This design was run with a modified .lib file in place of the original IHP SG13G2 PDK's. Gate delays, capacitances and power were changed (see the excerpt below), so these are not the results of the original IHP SG13G2. The PDK's .lef, .gds and wire RC files are unchanged.

[src/rtl/dcache_arbiter.sv]
// dcache_arbiter: registered single-port arbiter for host, processor and display access to the data cache.
// Optional macro DCACHE_ARB_RR_EN selects round-robin arbitration; the default build is fixed priority host > proc > disp.

module dcache_arbiter #(
  parameter int DMEM_SZ    = 9,
  parameter int ADDR_W     = 4,
  parameter int DATA_W     = 8,
  parameter int STARVE_LIM = 8
) (
  input  logic              clk,
  input  logic              rst,
  input  logic              host_req_in,
  input  logic [ADDR_W-1:0] host_addr_in,
  input  logic [DATA_W-1:0] host_data_in,
  output logic              host_gnt_out,
  input  logic              proc_req_in,
  input  logic              proc_we_in,
  input  logic [ADDR_W-1:0] proc_addr_in,
  input  logic [DATA_W-1:0] proc_data_in,
  input  logic              proc_lock_in,
  output logic              proc_gnt_out,
  input  logic              disp_req_in,
  input  logic [ADDR_W-1:0] disp_addr_in,
  output logic              disp_gnt_out,
  output logic [ADDR_W-1:0] mem_addr_out,
  output logic [DATA_W-1:0] mem_data_out,
  output logic              mem_wen_out,
  input  logic [DATA_W-1:0] mem_data_in,
  output logic [DATA_W-1:0] rdata_out,
  output logic              rvalid_out,
  output logic [1:0]        rsrc_out,
  output logic              err_out
);

  localparam int HOST = 0;
  localparam int PROC = 1;
  localparam int DISP = 2;
  localparam logic [ADDR_W:0] SZ  = (ADDR_W+1)'(DMEM_SZ);
  localparam logic [3:0]      LIM = 4'(STARVE_LIM);

  logic [2:0]        r_gnt;
  logic [ADDR_W-1:0] r_addr;
  logic [DATA_W-1:0] r_data;
  logic              r_we;
  logic              r_inrange;
  logic [3:0]        r_wait;
  logic [DATA_W-1:0] r_rdata;
  logic              r_rvalid;
  logic [1:0]        r_rsrc;
  logic              r_err;

  logic [2:0]        w_req;
  logic [2:0]        w_elig;
  logic [2:0]        w_win;
  logic              w_starve;
  logic [ADDR_W-1:0] w_sel_addr;
  logic [DATA_W-1:0] w_sel_data;
  logic              w_sel_we;
  logic              w_busy;
  logic              w_rd;

  // A requester holding req through its own grant cycle is not a new request.
  assign w_req    = {disp_req_in, proc_req_in, host_req_in & ~proc_lock_in};
  assign w_elig   = w_req & ~r_gnt;
  assign w_starve = (r_wait >= LIM);

`ifdef DCACHE_ARB_RR_EN
  logic [1:0] r_ptr;

  always_comb begin
    w_win = 3'b000;
    if (w_elig[DISP] && w_starve) begin
      w_win = 3'b100;
    end else begin
      case (r_ptr)
        2'd0: begin
          if (w_elig[HOST])      w_win = 3'b001;
          else if (w_elig[PROC]) w_win = 3'b010;
          else if (w_elig[DISP]) w_win = 3'b100;
        end
        2'd1: begin
          if (w_elig[PROC])      w_win = 3'b010;
          else if (w_elig[DISP]) w_win = 3'b100;
          else if (w_elig[HOST]) w_win = 3'b001;
        end
        default: begin
          if (w_elig[DISP])      w_win = 3'b100;
          else if (w_elig[HOST]) w_win = 3'b001;
          else if (w_elig[PROC]) w_win = 3'b010;
        end
      endcase
    end
  end

  always_ff @(posedge clk) begin
    if (rst)              r_ptr <= 2'd0;
    else if (w_win[HOST]) r_ptr <= 2'd1;
    else if (w_win[PROC]) r_ptr <= 2'd2;
    else if (w_win[DISP]) r_ptr <= 2'd0;
  end
`else
  always_comb begin
    w_win = 3'b000;
    if (w_elig[DISP] && w_starve) w_win = 3'b100;
    else if (w_elig[HOST])        w_win = 3'b001;
    else if (w_elig[PROC])        w_win = 3'b010;
    else if (w_elig[DISP])        w_win = 3'b100;
  end
`endif

  always_comb begin
    w_sel_addr = disp_addr_in;
    w_sel_data = '0;
    w_sel_we   = 1'b0;
    if (w_win[HOST]) begin
      w_sel_addr = host_addr_in;
      w_sel_data = host_data_in;
      w_sel_we   = 1'b1;
    end else if (w_win[PROC]) begin
      w_sel_addr = proc_addr_in;
      w_sel_data = proc_data_in;
      w_sel_we   = proc_we_in;
    end
  end

  assign w_busy = |r_gnt;
  assign w_rd   = w_busy & ~r_we;

  assign host_gnt_out = r_gnt[HOST];
  assign proc_gnt_out = r_gnt[PROC];
  assign disp_gnt_out = r_gnt[DISP];
  // Idle cycles pass the display address straight through to the cache.
  assign mem_addr_out = w_busy ? r_addr : disp_addr_in;
  assign mem_data_out = r_data;
  assign mem_wen_out  = w_busy & r_we & r_inrange & ~rst;
  assign rdata_out    = r_rdata;
  assign rvalid_out   = r_rvalid;
  assign rsrc_out     = r_rsrc;
  assign err_out      = r_err;

  always_ff @(posedge clk) begin
    if (rst) begin
      r_gnt     <= 3'b000;
      r_addr    <= '0;
      r_data    <= '0;
      r_we      <= 1'b0;
      r_inrange <= 1'b0;
      r_wait    <= 4'd0;
      r_rdata   <= '0;
      r_rvalid  <= 1'b0;
      r_rsrc    <= 2'b00;
      r_err     <= 1'b0;
    end else begin
      r_gnt <= w_win;
      if (|w_win) begin
        r_addr    <= w_sel_addr;
        r_data    <= w_sel_data;
        r_we      <= w_sel_we;
        r_inrange <= ({1'b0, w_sel_addr} < SZ);
      end
      r_rvalid <= w_rd;
      r_rsrc   <= w_rd ? (r_gnt[DISP] ? 2'b10 : 2'b01) : 2'b00;
      if (w_rd) r_rdata <= r_inrange ? mem_data_in : '0;
      r_err <= w_busy & ~r_inrange;
      if (!disp_req_in || r_gnt[DISP]) r_wait <= 4'd0;
      else if (r_wait < LIM)           r_wait <= r_wait + 4'd1;
    end
  end

endmodule

[config.mk]
export PLATFORM = ihp-sg13g2
export DESIGN_NAME = dcache_arbiter
export DESIGN_NICKNAME = d
export VERILOG_FILES = /design/src/rtl/dcache_arbiter.sv
export SDC_FILE = /design/constraint.sdc
export NUM_CORES = 1
export LEC_CHECK = 0
export BUFFER_PORTS_ARGS = -buffer_cell sg13g2_buf_2
export CORE_ASPECT_RATIO = 1.5
export CORE_MARGIN = 20
export CORE_UTILIZATION = 35
export CTS_BUF_LIST = sg13g2_buf_4 sg13g2_buf_8 sg13g2_buf_16
export DETAILED_ROUTE_END_ITERATION = 16
export LIB_FILES = /design/modified/sg13g2_stdcell_typ_1p20V_25C.lib
export PLACE_DENSITY_LB_ADDON = 0.12
export REMOVE_ABC_BUFFERS = 1
export SKIP_LAST_GASP = 1
export SYNTH_ARGS = -nofsm -noshare
export SYNTH_HDL_FRONTEND = slang
export SYNTH_SLANG_ARGS = --single-unit
[constraint.sdc]
create_clock -name clk -period 1.8 [get_ports clk]
set_input_delay 0.09 -clock clk [delete_from_list [all_inputs] [get_ports clk]]
set_output_delay 0.09 -clock clk [all_outputs]
set_load 0.02 [all_outputs]
[ihp-sg13g2_excerpts/config.mk]
# Some lines of ihp-sg13g2/config.mk
# The design's config.mk overrides what is set with ?=.
export DONT_USE_CELLS += \
sg13g2_lgcp_1 \
sg13g2_sighold \
sg13g2_slgcp_1 \
sg13g2_dfrbp_2
export CORE_MARGIN ?= 17.5
export PLACE_DENSITY ?= 0.65
export MIN_ROUTING_LAYER    ?= Metal2
export MAX_ROUTING_LAYER    ?= Metal5
[ihp-sg13g2_excerpts/tech.lef]
# Some lines of ihp-sg13g2/lef/sg13g2_tech.lef
LAYER Metal2
  TYPE ROUTING ;
  DIRECTION VERTICAL ;
  PITCH 0.48 ;
  WIDTH 0.20 ;
END Metal2
LAYER Metal3
  TYPE ROUTING ;
  DIRECTION HORIZONTAL ;
  PITCH 0.42 ;
  WIDTH 0.20 ;
END Metal3
LAYER Metal4
  TYPE ROUTING ;
  DIRECTION VERTICAL ;
  PITCH 0.48 ;
  WIDTH 0.20 ;
END Metal4
LAYER Metal5
  TYPE ROUTING ;
  DIRECTION HORIZONTAL ;
  PITCH 0.42 ;
  WIDTH 0.20 ;
END Metal5
# Some lines of ihp-sg13g2/lef/sg13g2_stdcell.lef
SITE CoreSite
  CLASS CORE ;
  SIZE 0.48 BY 3.78 ;
END CoreSite
[ihp-sg13g2_excerpts/setRC.tcl]
# Some lines of ihp-sg13g2/setRC.tcl
# Resistance in kohm and capacitance in pF, per um of wire. Final timing uses extracted values instead.
set_layer_rc -layer Metal2 -resistance 2.53519E-03 -capacitance 1.69121E-04
set_layer_rc -layer Metal3 -resistance 1.54329E-03 -capacitance 1.82832E-04
set_layer_rc -layer Metal4 -resistance 6.31424E-04 -capacitance 1.66454E-04
set_layer_rc -layer Metal5 -resistance 6.84051E-04 -capacitance 8.57431E-05
set_wire_rc -signal -resistance 2.07259E-03 -capacitance 1.73072E-04
set_wire_rc -clock -resistance 2.48603E-03 -capacitance 1.44812E-04
[ihp-sg13g2_excerpts/modified/cells.lib]
/* modified .lib (not the original values) */
/* Excerpt of the modified library that the flow read. Cells: for some kinds of gate, the type with
   the most total area after synthesis. It also covers part of the worst setup path after synthesis.
   Delay tables are given for some arcs of that path, cut to the rows and columns near its slews and
   loads. Of an arc's conditions, only those that set its delay on the path are kept. The other
   tables are samples, cut to their first index points. Other cells, attributes and tables are
   omitted. */
/* /design/modified/sg13g2_stdcell_typ_1p20V_25C.lib (modified) */
library (sg13g2_stdcell_typ_1p20V_25C) {
  delay_model : table_lookup;
  capacitive_load_unit (1,pf);
  leakage_power_unit : "1pW";
  time_unit : "1ns";
  voltage_unit : "1V";
  input_threshold_pct_fall : 50;
  input_threshold_pct_rise : 50;
  nom_voltage : 1.2;
  output_threshold_pct_fall : 50;
  output_threshold_pct_rise : 50;
  slew_lower_threshold_pct_fall : 20;
  slew_lower_threshold_pct_rise : 20;
  slew_upper_threshold_pct_fall : 80;
  slew_upper_threshold_pct_rise : 80;
  power_lut_template (POWER_7x7ds1) {
    variable_1 : input_transition_time;
    variable_2 : total_output_net_capacitance;
  }
  lu_table_template (TIMING_DELAY_7x7ds1) {
    variable_1 : input_net_transition;
    variable_2 : total_output_net_capacitance;
  }
  power_lut_template (passive_POWER_7x1ds1) {
    variable_1 : input_transition_time;
  }
  cell (sg13g2_a21oi_1) {
    area : 9.072;
    cell_leakage_power : 156.833;
    pin (Y) {
      direction : "output";
      function : "!((A1*A2)+B1)";
      internal_power () {
        related_pin : "B1";
        rise_power (POWER_7x7ds1) {
          index_1 ("0.0186, 0.0966");
          index_2 ("0.001, 0.0234, 0.039");
          values ( \
            "0.00165358, 0.00198351, 0.00195307", \
            "0.00160976, 0.00180001, 0.00183542" \
          );
        }
      }
    }
    pin (A1) {
      direction : "input";
      capacitance : 0.00325503;
    }
    pin (A2) {
      direction : "input";
      capacitance : 0.00329345;
    }
    pin (B1) {
      direction : "input";
      capacitance : 0.00310855;
    }
  }
  cell (sg13g2_a221oi_1) {
    area : 14.5152;
    pin (Y) {
      direction : "output";
      function : "!((A1*A2)+(B1*B2)+C1)";
      timing () {
        related_pin : "B1";
        timing_sense : negative_unate;
        timing_type : combinational;
        when : "(A1 * !A2 * B2 * !C1)";
        cell_fall (TIMING_DELAY_7x7ds1) {
          index_1 ("0.0186, 0.0966");
          index_2 ("0.001, 0.0234, 0.039");
          values ( \
            "0.0484406, 0.148976, 0.217276", \
            "0.0818693, 0.193839, 0.262609" \
          );
        }
      }
    }
    pin (A1) {
      direction : "input";
      capacitance : 0.00320387;
    }
    pin (A2) {
      direction : "input";
      capacitance : 0.00324267;
    }
    pin (B1) {
      direction : "input";
      capacitance : 0.00315849;
    }
    pin (B2) {
      direction : "input";
      capacitance : 0.00326224;
    }
    pin (C1) {
      direction : "input";
      capacitance : 0.00308437;
    }
  }
  cell (sg13g2_and2_1) {
    area : 9.072;
    cell_leakage_power : 145.867;
    pin (X) {
      direction : "output";
      function : "(A*B)";
    }
    pin (A) {
      direction : "input";
      capacitance : 0.00371214;
    }
    pin (B) {
      direction : "input";
      capacitance : 0.00370274;
    }
  }
  cell (sg13g2_and2_2) {
    area : 10.8864;
    pin (X) {
      direction : "output";
      function : "(A*B)";
      timing () {
        related_pin : "B";
        timing_sense : positive_unate;
        timing_type : combinational;
        cell_fall (TIMING_DELAY_7x7ds1) {
          index_1 ("0.0966, 0.174, 0.3294");
          index_2 ("0.001, 0.0468");
          values ( \
            "0.1404, 0.221016", \
            "0.174942, 0.258058", \
            "0.226283, 0.314541" \
          );
        }
      }
    }
    pin (A) {
      direction : "input";
      capacitance : 0.00370641;
    }
    pin (B) {
      direction : "input";
      capacitance : 0.0037277;
    }
  }
  cell (sg13g2_buf_1) {
    area : 7.2576;
    cell_leakage_power : 172.095;
    pin (X) {
      direction : "output";
      function : "A";
    }
    pin (A) {
      direction : "input";
      capacitance : 0.00264817;
    }
  }
  cell (sg13g2_buf_8) {
    area : 23.5872;
    pin (X) {
      direction : "output";
      function : "A";
      timing () {
        related_pin : "A";
        timing_sense : positive_unate;
        timing_type : combinational;
        cell_rise (TIMING_DELAY_7x7ds1) {
          index_1 ("0.3294, 0.6408");
          index_2 ("0.001, 0.1872");
          values ( \
            "0.238458, 0.363145", \
            "0.31447, 0.453969" \
          );
        }
      }
    }
    pin (A) {
      direction : "input";
      capacitance : 0.010022;
    }
  }
  cell (sg13g2_dfrbpq_1) {
    area : 48.9888;
    cell_leakage_power : 678.986;
    pin (Q) {
      direction : "output";
      function : "IQ";
      timing () {
        related_pin : "CLK";
        timing_sense : non_unate;
        timing_type : rising_edge;
        cell_rise (TIMING_DELAY_7x7ds1) {
          index_1 ("0.0186, 0.0966, 0.174");
          index_2 ("0.0234, 0.039");
          values ( \
            "0.323472, 0.386713", \
            "0.379165, 0.442576", \
            "0.416465, 0.47986" \
          );
        }
      }
    }
    pin (CLK) {
      direction : "input";
      capacitance : 0.00274198;
      internal_power () {
        rise_power (passive_POWER_7x1ds1) {
          index_1 ("0.0186, 0.0966, 0.174");
          values ( \
            "0.00673855, 0.0065029, 0.00651901" \
          );
        }
      }
    }
    pin (D) {
      direction : "input";
      capacitance : 0.00140542;
    }
    pin (RESET_B) {
      direction : "input";
      capacitance : 0.00503579;
    }
    ff (IQ,IQN) {
      clear : "RESET_B'";
      clocked_on : "CLK";
      next_state : "D";
    }
  }
  cell (sg13g2_inv_1) {
    area : 5.4432;
    cell_leakage_power : 90.0946;
    pin (Y) {
      direction : "output";
      function : "!(A)";
      timing () {
        related_pin : "A";
        timing_sense : negative_unate;
        timing_type : combinational;
        cell_rise (TIMING_DELAY_7x7ds1) {
          index_1 ("0.0186, 0.0966, 0.174");
          index_2 ("0.001, 0.0234");
          values ( \
            "0.0386616, 0.159606", \
            "0.0748868, 0.239473", \
            "0.0929835, 0.302736" \
          );
        }
      }
    }
    pin (A) {
      direction : "input";
      capacitance : 0.00324022;
    }
  }
  cell (sg13g2_mux2_1) {
    area : 18.144;
    cell_leakage_power : 298.07;
    pin (X) {
      direction : "output";
      function : "(!S*A0)+(S*A1)";
      timing () {
        related_pin : "A0";
        timing_sense : positive_unate;
        timing_type : combinational;
        cell_rise (TIMING_DELAY_7x7ds1) {
          index_1 ("0.0186, 0.0966, 0.174");
          index_2 ("0.001, 0.0234");
          values ( \
            "0.119754, 0.2268", \
            "0.173586, 0.281136", \
            "0.210218, 0.319122" \
          );
        }
      }
    }
    pin (A0) {
      direction : "input";
      capacitance : 0.00308641;
    }
    pin (A1) {
      direction : "input";
      capacitance : 0.00320192;
    }
    pin (S) {
      direction : "input";
      capacitance : 0.00560584;
    }
  }
  cell (sg13g2_nand2_1) {
    area : 7.2576;
    cell_leakage_power : 125.118;
    pin (Y) {
      direction : "output";
      function : "!(A*B)";
      timing () {
        related_pin : "A";
        timing_sense : negative_unate;
        timing_type : combinational;
        cell_rise (TIMING_DELAY_7x7ds1) {
          index_1 ("0.0186, 0.0966, 0.174");
          index_2 ("0.001, 0.0234");
          values ( \
            "0.0249898, 0.0955463", \
            "0.0480762, 0.142464", \
            "0.0595972, 0.179639" \
          );
        }
      }
      internal_power () {
        related_pin : "B";
        rise_power (POWER_7x7ds1) {
          index_1 ("0.0186, 0.0966, 0.174");
          index_2 ("0.001, 0.0234, 0.039");
          values ( \
            "0.00128516, 0.00138236, 0.0013661", \
            "0.00118465, 0.00129268, 0.0012961", \
            "0.0012613, 0.00125205, 0.0012765" \
          );
        }
      }
    }
    pin (A) {
      direction : "input";
      capacitance : 0.00308795;
    }
    pin (B) {
      direction : "input";
      capacitance : 0.00318659;
    }
  }
  cell (sg13g2_nor2_2) {
    area : 10.8864;
    pin (Y) {
      direction : "output";
      function : "!(A+B)";
      timing () {
        related_pin : "A";
        timing_sense : negative_unate;
        timing_type : combinational;
        cell_fall (TIMING_DELAY_7x7ds1) {
          index_1 ("0.0966, 0.174, 0.3294");
          index_2 ("0.001, 0.0234");
          values ( \
            "0.0831128, 0.156342", \
            "0.107251, 0.20364", \
            "0.139646, 0.272915" \
          );
        }
      }
    }
    pin (A) {
      direction : "input";
      capacitance : 0.00667382;
    }
    pin (B) {
      direction : "input";
      capacitance : 0.00644497;
    }
  }
  cell (sg13g2_nor3_1) {
    area : 9.072;
    cell_leakage_power : 140.724;
    pin (Y) {
      direction : "output";
      function : "!(A+B+C)";
    }
    pin (A) {
      direction : "input";
      capacitance : 0.00346263;
    }
    pin (B) {
      direction : "input";
      capacitance : 0.0034756;
    }
    pin (C) {
      direction : "input";
      capacitance : 0.00333357;
    }
  }
  cell (sg13g2_nor3_2) {
    area : 16.3296;
    pin (Y) {
      direction : "output";
      function : "!(A+B+C)";
      timing () {
        related_pin : "B";
        timing_sense : negative_unate;
        timing_type : combinational;
        cell_rise (TIMING_DELAY_7x7ds1) {
          index_1 ("0.0186, 0.0966, 0.174");
          index_2 ("0.001, 0.0468");
          values ( \
            "0.109986, 0.457971", \
            "0.151714, 0.50743", \
            "0.176468, 0.551947" \
          );
        }
      }
    }
    pin (A) {
      direction : "input";
      capacitance : 0.00662364;
    }
    pin (B) {
      direction : "input";
      capacitance : 0.00661457;
    }
    pin (C) {
      direction : "input";
      capacitance : 0.00640763;
    }
  }
  cell (sg13g2_o21ai_1) {
    area : 9.072;
    cell_leakage_power : 106.378;
    pin (Y) {
      direction : "output";
      function : "!((A1+A2)*B1)";
      timing () {
        related_pin : "A1";
        timing_sense : negative_unate;
        timing_type : combinational;
        cell_rise (TIMING_DELAY_7x7ds1) {
          index_1 ("0.0186, 0.0966, 0.174");
          index_2 ("0.001, 0.0234");
          values ( \
            "0.108952, 0.364512", \
            "0.155418, 0.417332", \
            "0.185631, 0.462537" \
          );
        }
      }
    }
    pin (A1) {
      direction : "input";
      capacitance : 0.00333783;
    }
    pin (A2) {
      direction : "input";
      capacitance : 0.00330719;
    }
    pin (B1) {
      direction : "input";
      capacitance : 0.00317753;
    }
  }
  cell (sg13g2_or2_1) {
    area : 9.072;
    cell_leakage_power : 191.875;
    pin (X) {
      direction : "output";
      function : "(A+B)";
      timing () {
        related_pin : "A";
        timing_sense : positive_unate;
        timing_type : combinational;
        cell_rise (TIMING_DELAY_7x7ds1) {
          index_1 ("0.0186, 0.0966, 0.174");
          index_2 ("0.001, 0.0234, 0.039");
          values ( \
            "0.0907504, 0.196969, 0.266896", \
            "0.150584, 0.257645, 0.327658", \
            "0.18917, 0.297631, 0.367577" \
          );
        }
      }
    }
    pin (A) {
      direction : "input";
      capacitance : 0.00340687;
    }
    pin (B) {
      direction : "input";
      capacitance : 0.00317003;
    }
  }
  cell (sg13g2_tiehi) {
    area : 7.2576;
    cell_leakage_power : 58.6468;
    pin (L_HI) {
      direction : "output";
      function : "1";
    }
  }
  cell (sg13g2_xnor2_1) {
    area : 14.5152;
    cell_leakage_power : 321.366;
    pin (Y) {
      direction : "output";
      function : "!(A^B)";
      timing () {
        related_pin : "A";
        timing_sense : non_unate;
        timing_type : combinational;
        cell_rise (TIMING_DELAY_7x7ds1) {
          index_1 ("0.0186, 0.0966, 0.174");
          index_2 ("0.001, 0.0234");
          values ( \
            "0.103897, 0.356053", \
            "0.156501, 0.417494", \
            "0.18918, 0.470561" \
          );
        }
      }
    }
    pin (A) {
      direction : "input";
      capacitance : 0.00775807;
    }
    pin (B) {
      direction : "input";
      capacitance : 0.00702187;
    }
  }
}
# results with the modified .lib
After elaboration in Yosys (flattened, before gate mapping) --
Index checks and enable logic that the tools add are counted.
Word-level totals: flip-flop bits (word level) 33, logic and storage cells 47, bits of input ports 43, ROM bits 0, bits in latches 0, RAM bits 0, memories kept 0
Operators by class: $lt $le $gt $ge 3, div/mod/pow operators 0, bitwise logic cells 13, shift-type cells 0, $add $sub $neg 1, $mul 0, eq/ne operators 0, multiplexer cells 13, reduce and logical (&&, ||, !) cells 7
Operator list (number):
- $mux 8 | 3
- $mux 3 | 4
- $mux 4 | 3
- $lt 4x4->1 const B | 2
- $and 1x1->1 | 6
- $reduce_or 3->1 | 2
- $not 1->1 | 5
- $add 4x1->4 const B | 1
- $ge 4x4->1 const B | 1
- $reduce_or 2->1 | 2
- $and 3x3->3 | 1
- $not 3->3 | 1
- $mux 1 | 2
- $mux 2 | 1
- $logic_and 1x1->1 | 1
- $logic_not 1->1 | 1
- $logic_or 1x1->1 | 1

Longest topological paths before layout --
word-level depth 10, gate-level depth with buffers 6, depth with buffers taken out 6

Least setup slack after synthesis --
Ideal clock, no wire load.
path type register -> register, start point register r_gnt[0], end point register r_we, arrival time 1525 ps, slack 76 ps, path buffers 1, cell stages (with the launch flop) 7, path through dfrbpq_1 > nor2_2 > and2_2 > nor3_2 > buf_8 > a221oi_1 > nor2_1
On the way: longest elaborated chain between the ends 6
RTL lines:
- start, declared | RTL line 41 | logic [2:0] r_gnt;
- start signal, assigned | RTL line 154 | r_gnt <= w_win;
- $not 3->3 (*) | RTL line 64 | assign w_elig = w_req & ~r_gnt;
- $and 3x3->3 (*) | RTL line 64
- $mux 3 (*) | RTL line 105 | else if (w_elig[HOST]) w_win = 3'b001;
- $mux 3 (*) | RTL line 104 | if (w_elig[DISP] && w_starve) w_win = 3'b100;
- $mux 1 | RTL line 119 | end else if (w_win[PROC]) begin
- $mux 1 | RTL line 115 | if (w_win[HOST]) begin
- end signal, assigned | RTL line 158 | r_we <= w_sel_we;
- end, declared | RTL line 44 | logic r_we;
Mark *: on every way between the ends. The rest lies on a longest branch, timed or not. A chain may end at the register's enable or synchronous reset.

Worst setup path after layout --
start point register r_gnt[2], end point output port mem_addr_out[2]
On the way: longest elaborated chain between the ends 2
RTL lines:
- $reduce_or 3->1 | RTL line 126 | assign w_busy = |r_gnt;
- $mux 4 | RTL line 133 | assign mem_addr_out = w_busy ? r_addr : disp_addr_in;
- end, declared | RTL line 25 | output logic [ADDR_W-1:0] mem_addr_out,
No other way between the ends.

The excerpt's cells in the synthesized netlist --
Instances and area:
- dfrbpq_1 | number 33, total area 1616.6 um2
- a21oi_1 | number 20, total area 181.4 um2
- nand2_1 | number 21, total area 152.4 um2
- mux2_1 | number 7, total area 127.0 um2
- nor3_1 | number 6, total area 54.4 um2
- o21ai_1 | number 6, total area 54.4 um2
- nor3_2 | number 3, total area 49.0 um2
- and2_1 | number 4, total area 36.3 um2
- nor2_2 | number 3, total area 32.7 um2
- a221oi_1 | number 2, total area 29.0 um2
- buf_1 | number 4, total area 29.0 um2
- buf_8 | number 1, total area 23.6 um2
- inv_1 | number 3, total area 16.3 um2
- xnor2_1 | number 1, total area 14.5 um2
- and2_2 | number 1, total area 10.9 um2
- or2_1 | number 1, total area 9.1 um2
- tiehi | number 1, total area 7.3 um2
- other types (11) | number 45, total area 442.3 um2
- all cells | number 162, total area 2886.3 um2

Worst setup path after synthesis, arc by arc --
Ideal clock, no wire load.
Launch: path type register -> register, clock arrival at the launching flip-flop 0.0000 ns
Arc by arc:
- dfrbpq_1 | pins CLK->Q, edge in and out rise->rise, slew at the input 0.0000 ns, load 0.0332 pF, cell delay 0.3500 ns, output arrival 0.3500 ns
- nor2_2 | pins A->Y, edge in and out rise->fall, slew at the input 0.2080 ns, load 0.0095 pF, cell delay 0.1540 ns, output arrival 0.5040 ns
- and2_2 | pins B->X, edge in and out fall->fall, slew at the input 0.1024 ns, load 0.0197 pF, cell delay 0.1759 ns, output arrival 0.6800 ns
- nor3_2 | pins B->Y, edge in and out fall->rise, slew at the input 0.0576 ns, load 0.0338 pF, cell delay 0.3826 ns, output arrival 1.0625 ns
- buf_8 | pins A->X, edge in and out rise->rise, slew at the input 0.4255 ns, load 0.0339 pF, cell delay 0.2848 ns, output arrival 1.3473 ns
- a221oi_1 | pins B1->Y, edge in and out rise->fall, slew at the input 0.0736 ns, load 0.0033 pF, cell delay 0.0830 ns, output arrival 1.4303 ns
- nor2_1 | pins B->Y, edge in and out fall->rise, slew at the input 0.0799 ns, load 0.0014 pF, cell delay 0.0951 ns, output arrival 1.5254 ns
At the end point: arrival time 1.5254 ns, required time 1.6014 ns, slack 0.0760 ns

# results with the modified .lib
==> key figures <==
STA
  • Fin. max-slew vios: 0
  • Final hold vios: 0
  • Final min period: 1710 ps
  • Worst slew pin tran: 342 ps
  • Final Skew: 9.10 ps
  • Pins over their fanout limit: 0
  • RSZ-0062 raised after global routing: true
  • # setup viols final: 0
  • Max transition margin: 0.863
  • Final period util: 0.948
  • Achievable Freq: 586 MHz

Setup path
  • CP Capture Type: primary output
  • Crit. Startpoint: r_gnt[2]
  • Reg2reg end: r_addr[1]
  • Crit-path cells: nor3_2 -> buf_8 -> mux2_1 -> buf_2
  • R2R Setup Slk: 100 ps
  • Startpoint types: flop
  • Crit path DAT: 1620 ps
  • Critical R2R Launch: r_gnt[0]
  • WP data required: between 1500 and 2000 ps
  • Max incr delay on CP: between 300 and 400 ps
  • FF-to-FF path depth: 6
  • Setup CP Type: reg -> out
  • Slowest stage cell on the critical path: dfrbpq_2
  • Worst Path Max Fanout: 7
  • Worst setup endpoint: mem_addr_out[2]

Yosys
  • Synthesized cell area: ~2900 um2
  • Share of the synthesized area in the top cell type: 0.560
  • Syn_area_per_cell: between 15 and 20 um2
  • Area leader, netlist: dfrbpq_1
  • Synth Instances: 162
  • Distinct cells, synth: 28
  • Yosys synthesis warning count: 1
  • Top cells by area, synth: dfrbpq_1, a21oi_1, nand2_1
  • Post-synthesis sequential area ratio: 0.560
  • FF+latch count, synth: 33

Finish
  • Commonest non-fill, non-tap cell in the layout: buf_2
  • Area of the multi-input gates: approximately 1200 um2
  • Commonest cells after routing, fill and taps aside: buf_2, tiehi, dfrbpq_1, dlygate4sd3_1, nand2_1
  • Fin nets: about 360
  • Storage cell area: around 1600 um2
  • Share of layout cells above drive strength 1: 0.320
  • Antenna Cells: 0
  • # fillers: 453
  • Finished Layout Cells: about 320
  • Layout area overhead: 54.3%

Global routing
  • Vias in the first global route: 1662
  • Antenna violations before repair: 0
  • First-pass GRT wire length: ~11000 um
  • Grt ovf: 0
  • Total GRT Usage: 0.0606
  • Largest net degree at the start of global routing: 9

Placed design
  • Inst Count DP: roughly 270
  • Detail Placement HPWL: 5470 um
  • # port buffers: 70
  • Gpl congestion: between 0.5 and 0.6

Power
  • Power Density: 282 nW/um2
  • Register share of total power: 0.516
  • Leakage: 264 nW
  • Cell Int Power: 0.000919 W
  • P_sw: 0.000337 W
  • Worst vdd ir: 2.53 mV
  • Clock network power share: 0.296
  • Combinational power share: 0.188
  • Sw Share: 0.268
  • Tot Pwr: 0.00126 W

Clock tree
  • Bufs on Longest Clock Path: 2
  • CTS tree: done
  • CTS H-tree depth: 3
  • CTS Buf Count: 9
  • Clock Latency Late Sink: 400 ps
  • TritonCTS Sinks: 33
  • Clock transition at the registers of the reported paths: 70 ps
  • Root buf cell: buf_4

Floorplanning
  • # rows: 28
  • Die Y: 151 um
  • Initial Utilization: 0.369
  • Taps Inserted: 0
  • Die W: approximately 110 um
  • Core area: 7820 um2
  • IO Count: 71
  • Die area: 17300 um2

Detailed routing
  • Antenna Nets Post-Route: 0
  • TritonRoute pass-1 iters: 4
  • Vias: 1574
  • Drt wl/cell: around 22 um
  • Vias per inst: 4.93
  • Initial drt markers: 57
  • DRT Wirelength: 7140 um
  • Drc violations: 0

Job
  • Max_cap viols: 0

Min path
  • HP Class: in -> reg

Status
  • Status: completed
## power by group through the flow
stage / clock [W] / sequential [W] / combinational [W]
floorplan: 0 / 0.000673 / 0.0000844
global placement: 0 / 0.000659 / 0.000199
detailed placement: 0 / 0.000660 / 0.000199
CTS: 0.000386 / 0.000648 / 0.000235
global route: 0.000426 / 0.000652 / 0.000260
finish: 0.000371 / 0.000649 / 0.000236
## worst max-delay path, delay by kind of cell, from the launching register on
kind	cells	cell delay, ps
mux	1	260
flops	1	310
simple gates	1	240
buf+inv	2	410
## cells in the mapped netlist
library cell   n
and2_1         4
buf_8          1
and4_2         1
a22oi_1       11
nand3_1       10
nor2b_2        2
or2_1          1
a221oi_1       2
xor2_1         1
dfrbpq_1      33
buf_2          1
a21oi_1       20
and2_2         1
mux2_1         7
nand2b_1       4
a21o_1         1
nor2b_1        5
inv_1          3
tiehi          1
xnor2_1        1
nor3_1         6
nor3_2         3
buf_1          4
nor2_1         7
nand2_1       21
nor2_2         3
nand2_2        2
o21ai_1        6
## cell families after synthesis
kind of cell,Yosys count,synth area share
multiplexers,7,0.0440
buffers and inverters,9,0.0270
flip-flops,33,0.560
AND/OR/NAND/NOR,70,0.219
other,1,0.00251
AO/OA/AOI/OAI,40,0.138
XOR/XNOR,2,0.0101
## registers in the layout (all words and copies together), names as in the netlist
| signal | flops |
|---|---|
| mem_data_out | 8 |
| r_we | 1 |
| rsrc_out | 2 |
| r_inrange | 1 |
| r_wait | 4 |
| rvalid_out | 1 |
| rdata_out | 8 |
| r_addr | 4 |
| r_gnt | 3 |
| err_out | 1 |
## worst min-delay path by stage
stage / startpoint / to / slack [ps] / cells after the start
2_1_floorplan: rst / mem_data_out[0] / 160 / 1
3_3_place_gp: host_data_in[4] / mem_data_out[4] / 320 / 3
3_5_place_dp: host_data_in[4] / mem_data_out[4] / 330 / 3
4_1_cts: proc_we_in / r_we / 20 / 3
5_1_grt: proc_we_in / r_we / 20 / 3
6_report: proc_we_in / r_we / 40 / 3
## final cells by class
type	count	area share
Timing Repair Buffer	115	0.275
Clock inverter	7	0.00855
Inverter	3	0.00367
Sequential cell	33	0.364
Clock buffer	9	0.0293
Multi-Input combinational cell	119	0.266
Tie cell	33	0.0538
## timing repair
action | CTS | global route
hold buffers | 25 | 0
resized for setup | 2 | 4
setup buffers | 2 | 4
hold endpoints to repair | 17 | 0
pin swaps | 1 | 3
setup endpoints to repair | 5 | 14
## per-layer routing
layer	GRT usage	vias up	part of all wire	routed length [um]
Metal5	0	-	0	0
Metal4	0	0	0.011	76
Metal3	0.0850	21	0.40	2830
Metal2	0.165	678	0.59	4230
Metal1	-	875	-	-
## stage by stage
| step | instance area, um2 | hold WS [ps] | worst slack, ps | utilization | TNS [ps] |
|---|---|---|---|---|---|
| 2_1_floorplan | 3060 | 160 | -123 | - | -369 |
| 3_3_place_gp | 3820 | 325 | 105 | 0.488 | 0 |
| 4_1_cts | 4420 | 15.9 | 18.1 | 0.565 | 0 |
| 3_5_place_dp | 3820 | 328 | 71.8 | 0.488 | 0 |
| 5_1_grt | 4450 | 18.4 | -27.0 | 0.569 | -74.5 |
| 6_report | 4450 | 37.4 | 94.1 | 0.569 | 0 |
No activity file was read; power rests on OpenSTA's default activity.
